===== src/rtl/uart_pkg.sv =====
// Shared UART definitions: receiver FSM encoding,
// flow-control characters and the baud divisor.
package uart_pkg;

  typedef enum logic [3:0] {
    IDLE       = 4'd0,
    START_BIT  = 4'd1,
    DATA_BITS  = 4'd2,
    PARITY_BIT = 4'd3,
    STOP_BIT   = 4'd4
  } rx_state_e;

  localparam logic [7:0] XON_CHAR  = 8'h11;
  localparam logic [7:0] XOFF_CHAR = 8'h13;

  function automatic int unsigned baud_div(
    input int unsigned clk_hz,
    input int unsigned baud,
    input int unsigned os
  );
    return clk_hz / (baud * os);
  endfunction

endpackage


===== src/rtl/uart_baud_tick.sv =====
// Free-running oversample tick divider with restart,
// shared by the UART transmitter and receiver.
module uart_baud_tick #(
  parameter int unsigned DIV = 325
) (
  input  logic clk,
  input  logic reset,
  input  logic restart_i,
  output logic tick_o
);

  localparam int W = (DIV > 1) ? $clog2(DIV) : 1;
  localparam logic [W-1:0] LAST = W'(DIV - 1);

  logic [W-1:0] cnt_q, cnt_d;

  always_comb begin
    cnt_d = cnt_q + 1'b1;
    if (restart_i || cnt_q == LAST) cnt_d = '0;
  end

  assign tick_o = (cnt_q == LAST) && !restart_i;

  always_ff @(posedge clk) begin
    if (reset) cnt_q <= '0;
    else       cnt_q <= cnt_d;
  end

endmodule


===== src/rtl/uart_receiver.sv =====
// 16x oversampled 8-bit UART receive engine with
// parity/framing/overrun reporting and XON/XOFF handling.
module uart_receiver #(
  parameter int unsigned CLOCK_FREQ = 50000000,
  parameter int unsigned BAUD_RATE  = 9600,
  parameter int unsigned OVERSAMPLE = 16,
  parameter bit          PARITY_EN  = 1'b1,
  parameter bit          XONXOFF_EN = 1'b1
) (
  input  logic       clk,
  input  logic       reset,
  input  logic       rx,
  output logic [7:0] rx_data,
  output logic       rx_valid,
  input  logic       rx_ready,
  output logic       rts,
  output logic       xoff_rcvd,
  output logic       parity_err,
  output logic       frame_err,
  output logic       overrun_err
);

  import uart_pkg::*;

  localparam int unsigned DIV =
    baud_div(CLOCK_FREQ, BAUD_RATE, OVERSAMPLE);

  rx_state_e  state_q, state_d;
  logic       sync_q, rx_s_q;
  logic [3:0] samp_q, samp_d;
  logic [2:0] bit_q, bit_d;
  logic [7:0] shift_q, shift_d;
  logic       pbad_q, pbad_d;
  logic [7:0] data_q, data_d;
  logic       valid_q, valid_d;
  logic       xoff_q, xoff_d;
  logic       rts_q;
  logic       perr_q, perr_d;
  logic       ferr_q, ferr_d;
  logic       oerr_q, oerr_d;
  logic       restart, tick;

  uart_baud_tick #(.DIV(DIV)) u_tick (
    .clk       (clk),
    .reset     (reset),
    .restart_i (restart),
    .tick_o    (tick)
  );

  always_comb begin
    state_d = state_q;
    samp_d  = samp_q;
    bit_d   = bit_q;
    shift_d = shift_q;
    pbad_d  = pbad_q;
    data_d  = data_q;
    valid_d = valid_q;
    xoff_d  = xoff_q;
    perr_d  = 1'b0;
    ferr_d  = 1'b0;
    oerr_d  = 1'b0;
    restart = 1'b0;
    if (valid_q && rx_ready) valid_d = 1'b0;
    unique case (state_q)
      IDLE: begin
        if (!rx_s_q) begin
          state_d = START_BIT;
          samp_d  = 4'd0;
          pbad_d  = 1'b0;
          restart = 1'b1;
        end
      end
      START_BIT: begin
        if (tick) begin
          samp_d = samp_q + 4'd1;
          if (samp_q == 4'd7) begin
            samp_d  = 4'd0;
            bit_d   = 3'd0;
            state_d = rx_s_q ? IDLE : DATA_BITS;
          end
        end
      end
      DATA_BITS: begin
        if (tick) begin
          samp_d = samp_q + 4'd1;
          if (samp_q == 4'd15) begin
            shift_d = {rx_s_q, shift_q[7:1]};
            bit_d   = bit_q + 3'd1;
            if (bit_q == 3'd7)
              state_d = PARITY_EN ? PARITY_BIT : STOP_BIT;
          end
        end
      end
      PARITY_BIT: begin
        if (tick) begin
          samp_d = samp_q + 4'd1;
          if (samp_q == 4'd15) begin
            pbad_d  = rx_s_q != ^shift_q;
            state_d = STOP_BIT;
          end
        end
      end
      STOP_BIT: begin
        if (tick) begin
          samp_d = samp_q + 4'd1;
          if (samp_q == 4'd15) begin
            // Re-arm at mid-stop so back-to-back frames are caught
            state_d = IDLE;
            if (!rx_s_q)
              ferr_d = 1'b1;
            else if (pbad_q)
              perr_d = 1'b1;
            else if (XONXOFF_EN && shift_q == XOFF_CHAR)
              xoff_d = 1'b1;
            else if (XONXOFF_EN && shift_q == XON_CHAR)
              xoff_d = 1'b0;
            else if (valid_q && !rx_ready)
              oerr_d = 1'b1;
            else begin
              data_d  = shift_q;
              valid_d = 1'b1;
            end
          end
        end
      end
      default: state_d = IDLE;
    endcase
  end

  always_ff @(posedge clk) begin
    if (reset) begin
      sync_q  <= 1'b1;
      rx_s_q  <= 1'b1;
      state_q <= IDLE;
      samp_q  <= 4'd0;
      bit_q   <= 3'd0;
      shift_q <= 8'd0;
      pbad_q  <= 1'b0;
      data_q  <= 8'd0;
      valid_q <= 1'b0;
      xoff_q  <= 1'b0;
      rts_q   <= 1'b1;
      perr_q  <= 1'b0;
      ferr_q  <= 1'b0;
      oerr_q  <= 1'b0;
    end else begin
      sync_q  <= rx;
      rx_s_q  <= sync_q;
      state_q <= state_d;
      samp_q  <= samp_d;
      bit_q   <= bit_d;
      shift_q <= shift_d;
      pbad_q  <= pbad_d;
      data_q  <= data_d;
      valid_q <= valid_d;
      xoff_q  <= xoff_d;
      rts_q   <= ~valid_d;
      perr_q  <= perr_d;
      ferr_q  <= ferr_d;
      oerr_q  <= oerr_d;
    end
  end

  assign rx_data     = data_q;
  assign rx_valid    = valid_q;
  assign rts         = rts_q;
  assign xoff_rcvd   = xoff_q;
  assign parity_err  = perr_q;
  assign frame_err   = ferr_q;
  assign overrun_err = oerr_q;

endmodule

===== config.mk =====
export PLATFORM = asap7
export DESIGN_NAME = uart_receiver
export DESIGN_NICKNAME = d
export VERILOG_FILES = /design/src/rtl/uart_pkg.sv /design/src/rtl/uart_baud_tick.sv /design/src/rtl/uart_receiver.sv
export SDC_FILE = /design/constraint.sdc
export NUM_CORES = 1
export LEC_CHECK = 0
export ABC_AREA = 1
export ABC_CLOCK_PERIOD_IN_PS = 680
export BUFFER_PORTS_ARGS = -buffer_cell BUFx3_ASAP7_75t_R
export CAP_MARGIN = 20
export CORE_MARGIN = 1
export CORE_UTILIZATION = 62
export CORNER = WC
export CTS_BUF_LIST = BUFx2_ASAP7_75t_R BUFx4_ASAP7_75t_R BUFx8_ASAP7_75t_R
export CTS_CLUSTER_SIZE = 14
export DETAILED_ROUTE_END_ITERATION = 10
export PLACE_DENSITY = 0.83
export SLEW_MARGIN = 20
export SYNTH_ARGS = -nofsm -noshare
export SYNTH_HDL_FRONTEND = slang
export SYNTH_HIERARCHICAL = 1
export SYNTH_MINIMUM_KEEP_SIZE = 0
export SYNTH_SLANG_ARGS = --single-unit
export TNS_END_PERCENT = 5

===== constraint.sdc =====
# times in ps, capacitances in fF
create_clock -name clk -period 680 [get_ports clk]
set_clock_uncertainty 15 [all_clocks]
set_input_delay 68 -clock clk [delete_from_list [all_inputs] [get_ports clk]]
set_output_delay 68 -clock clk [all_outputs]
set_load 1 [all_outputs]

* Word-level counts from Yosys, hierarchy flattened
Index checks and enable logic that the tools add are counted.
Word-level totals: flip-flop bits (word level) 45, output and inout port bits 14, word-level logic and storage cells 114
Cells by class: add/sub/neg operators 3, equal/unequal tests 22, mux-type cells 41, bitwise operators 9, reduce and logical (&&, ||, !) cells 24
Operator list (number):
- $mux W4 | 14
- $ne A2 B2 Y1 const B | 10
- $pmux W4 S5 | 1
- $mux W1 | 18
- $eq A8 B5 Y1 const B | 2
- $mux W3 | 4
- $pmux W4 S3 | 1
- $reduce_and A10 Y1 | 1
- $add A9 B1 Y9 const B | 1
- $eq A9 B9 Y1 const B | 1
- $not A1 Y1 | 9
- $eq A4 B2 Y1 const B | 2
- $eq A4 B3 Y1 const B | 2
- $reduce_and A4 Y1 | 2
- $reduce_and A8 Y1 | 1
- $reduce_or A8 Y1 | 1
- $reduce_xor A8 Y1 | 1
- $pmux W3 S2 | 1
- $reduce_and A6 Y1 | 1
- $reduce_bool A2 Y1 | 3
- $reduce_and A5 Y1 | 1
- $reduce_or A5 Y1 | 1
- $add A4 B1 Y4 const B | 1
- $eq A4 B1 Y1 const B | 1
- 16 further kinds | 19

* Logic depth before layout (Yosys ltp)
depth in word-level cells 11, depth in mapped cells 12, gate-level depth less buffers 12

* Hierarchy
Netlist, hierarchy kept.
Modules (own cells, without submodules):
- uart_receiver | instances 1, cells each 244, area an instance 30.793 µm², seq. area each 10.206 µm²
- uart_baud_tick | instances 1, cells each 53, area an instance 6.940 µm², seq. area each 2.624 µm²

* Worst setup path before layout
No wires, ideal clock.
kind register to register, from register state_q[2], to register bit_q[1], arrival 468.6 ps, required time 635.1 ps, setup slack 166.5 ps, stages on the path, launching flop included 12, period minus slack after synthesis 513.5 ps, cells stage by stage DFFHQNx1 AND2x4 AND3x1 NOR3x1 INVx2 NOR2x2 AND3x4 NAND2x2 AOI21x1 INVx1 NAND2x1 AOI21x1
On the way: longest elaborated chain between the ends 6
Ends and longest elaborated chain:
- start, declared | RTL line uart_receiver.sv:28 | rx_state_e state_q, state_d;
- start signal, assigned | RTL line uart_receiver.sv:149 | state_q <= state_d;
- $logic_not A4 Y1 * | RTL line uart_receiver.sv:64 | unique case (state_q)
- $mux W1 * | RTL line uart_receiver.sv:64
- net restart | RTL line uart_receiver.sv:41 | logic restart, tick;
- $logic_not A1 Y1 * | RTL line uart_baud_tick.sv:22 | assign tick_o = (cnt_q == LAST) && !restart_i;
- $logic_and A1 B1 Y1 * | RTL line uart_baud_tick.sv:22
- net tick | RTL line uart_receiver.sv:41
- $ne A2 B2 Y1 (no line)
- $reduce_and A5 Y1 (no line) *
- end signal, assigned | RTL line uart_receiver.sv:151 | bit_q <= bit_d;
- end, declared | RTL line uart_receiver.sv:31 | logic [2:0] bit_q, bit_d;
The timed path passes the listed nets; every way through them passes the cells marked *. A chain may end at the register's enable or synchronous reset.

* Worst setup path in the final report
Same ends and word-level chain as after synthesis.

==> run metrics <==
htree depth=2; pwr dens=2680 mW/mm^2; leakage power=552 nW; Core Footprint=58.4 sq um; WP data required=725 ps; P_sw=33.9 uW; IO buf count=17; GR Overflow Total=0; CP Class=flip-flop to flip-flop; post-CTS setup buffers=0; area added between synthesis and finish=8.46%; Netlist cell types=31; Peak Freq=1780 MHz; combinational fraction of design power=18.3%; largest net degree at the start of global routing=19; synthesized area=37.7 sq um; dpl cells=365; Row Count=28; worst-path maximum fanout=9; clock group share of total power=23.7%; share of cells above drive strength 1=34.9%; sequential share of power=57.9%; Slew @ Worst Pin=143 ps; Synth Instances=297; first-pass iteration count of the detailed router=3; Slew Limit Headroom=55.4%; Worst Hold Class=input pin to flip-flop; status=finished clean; Layout Cells excl Fill=374; vias=2286; startpoint types=flip-flop; maxcap violations=0; Sw Share=30.9%; io pins=18; Placer Congestion=0.544; drt via density=6.11; GRT Total Usage=7.02%; Routed WL=518 um; CTS root buffer=BUFx2; post-synthesis register bit count=44; Max Slew Vio Count=0; DP HPWL=406 um; Die ar.=96.1 sq um; vias in the first global route=2167; 1st-iter DRT viols=11; final-report setup violation count=0; share of the yosys chip area belonging to registers=34.0%; TritonCTS clock tree=done; Max Root-Sink Buffers=2; final worst path period need=562 ps; endpoint type of the worst setup path=flip-flop; diode count=0; Avg Cell Area, Syn=0.127 sq um; die height=9.80 um; Power Internal=75.2 uW; initial cell density of the core=64.6%; M2 Wirelength=217 um; Fin. Hold Viols=0; Sum Neg Setup Slack=0 ps; wire per inst=1.39 um; yosys warns=33; Reg clk slew, reported paths=61 ps; DRC Markers=0; Worst Path Arrival=607 ps; clock sink count=44; die width=9.80 um; Syn Nets=301; worst-skew pair later-pin latency=82 ps; worst vdd ir=0.000798 V; M4 wire len=33 um; Tcrit/Tclk final=82.6%; Min Hold Slack=6.03 ps; unrepaired setup endpoints after global routing=false; top sig layer=M5; M3 wire length=252 um; post-route ant nets=0; Num CTS Buffers=5; Layout Nets=322; first-pass GRT wire length=896 um
## path summary, 6_finish.rpt
path / start / depth (start not counted) / slack [ps] / to
max: state_q[2]$_SDFFE_PP0P_ / 11 / 118 / bit_q[1]$_SDFFE_PP0P_
min: rx_ready / 3 / 6 / overrun_err$_SDFF_PP0_
max reg2reg: state_q[2]$_SDFFE_PP0P_ / 11 / 118 / bit_q[1]$_SDFFE_PP0P_
min reg2reg: sync_q$_SDFF_PP1_ / 1 / 52 / rx_s_q$_SDFF_PP1_
## kinds of logic after synthesis
family,Yosys count,share of synthesized area [%]
AO/OA/AOI/OAI,70,20.5
XOR/XNOR,13,5.53
buffers and inverters,66,9.27
flip-flops,44,34.0
AND/OR/NAND/NOR,104,30.7
## critical path, stage by stage, from the launching register on
cell and delay, ps:
DFFHQNx1 125, AND2x4 52, AND3x1 56, NOR3x1 45, INVx2 26, NOR2x2 26
AND3x4 51, NAND2x2 36, AOI21x1 37, INVx1 30, NAND2x1 20, AOI21x1 18
## registers in the layout (all words and copies together), names as in the netlist, 3 cells and up
signal	count
shift_q	8
rx_data	8
state_q	3
samp_q	4
bit_q	3
u_tick/cnt_q	9
## power by group through the flow
| stage | combinational, mW | sequential [mW] | clock [mW] |
|---|---|---|---|
| global route | 0.0211 | 0.0637 | 0.0280 |
| detailed placement | 0.0198 | 0.0661 | 0 |
| global placement | 0.0197 | 0.0661 | 0 |
| finish | 0.0201 | 0.0635 | 0.0260 |
| floorplan | 0.0180 | 0.0659 | 0 |
| CTS | 0.0200 | 0.0635 | 0.0264 |
## layout make-up
class,instances,area [sq um]
Clock buffer,5,0.365
Tap cell,56,1.63
Inverter,59,2.77
Sequential cell,44,12.8
Timing Repair Buffer,21,1.78
Multi-Input combinational cell,187,21.4
Clock inverter,2,0.146
Fill cell,320,17.5
## Yosys cell counts (all sizes together)
cell,count,area [sq um]
NOR2,39,4.17
NAND3,10,1.74
OA21,20,2.04
AND3,11,1.22
AOI211,1,0.175
AND2,14,1.40
OR2,2,0.175
AOI21,20,2.33
BUF,7,0.729
OR3,2,0.175
AND5,1,0.117
DFFHQN,44,12.8
XOR2,10,1.60
XNOR2,3,0.481
NOR3,2,0.321
NAND2,21,2.07
AO21,7,0.612
INV,59,2.77
AND4,1,0.102
OAI21,22,2.57
OR4,1,0.102
## cells in the final DEF, fill, tap and decap left out, types with 2 or more instances in the layout
cell	instances
NOR2x1	26
AOI21x1	20
BUFx2	9
AND2x2	11
OAI21x1	22
AND3x4	2
INVx1	47
OA21x2	20
NOR2x2	13
AND2x4	3
NAND2x1	17
NAND3x1	9
AO21x1	7
OR2x2	2
AND3x1	7
NOR3x1	2
AND3x2	2
BUFx3	17
XOR2x2	10
NAND2x2	4
INVx2	12
DFFHQNx1	44
OR3x1	2
XNOR2x2	3
## per-stage QoR
step | power (mW) | util, % | area (sq um) | setup WS, ps
6_report | 0.110 | 70.1 | 40.9 | 118
4_1_cts | 0.110 | 70.1 | 40.9 | 121
3_5_place_dp | 0.0859 | 69.0 | 40.3 | 130
2_1_floorplan | 0.0839 | - | 37.7 | 167
3_3_place_gp | 0.0858 | 69.0 | 40.3 | 144
5_1_grt | 0.113 | 70.1 | 40.9 | 98.0
## layer usage
layer	GRT usage, %	vias up
M1	-	967
M2	16.0	1241
M3	13.8	63
M4	1.93	15
M5	2.27	0
M6	0	0
M7	0	-
## repair_timing
item,CTS,global route
hold buffers,2,0
resized for setup,0,0
setup endpoints to repair,0,0
endpoints found under the hold margin,4,0
No activity file was read; power rests on OpenSTA's default activity.
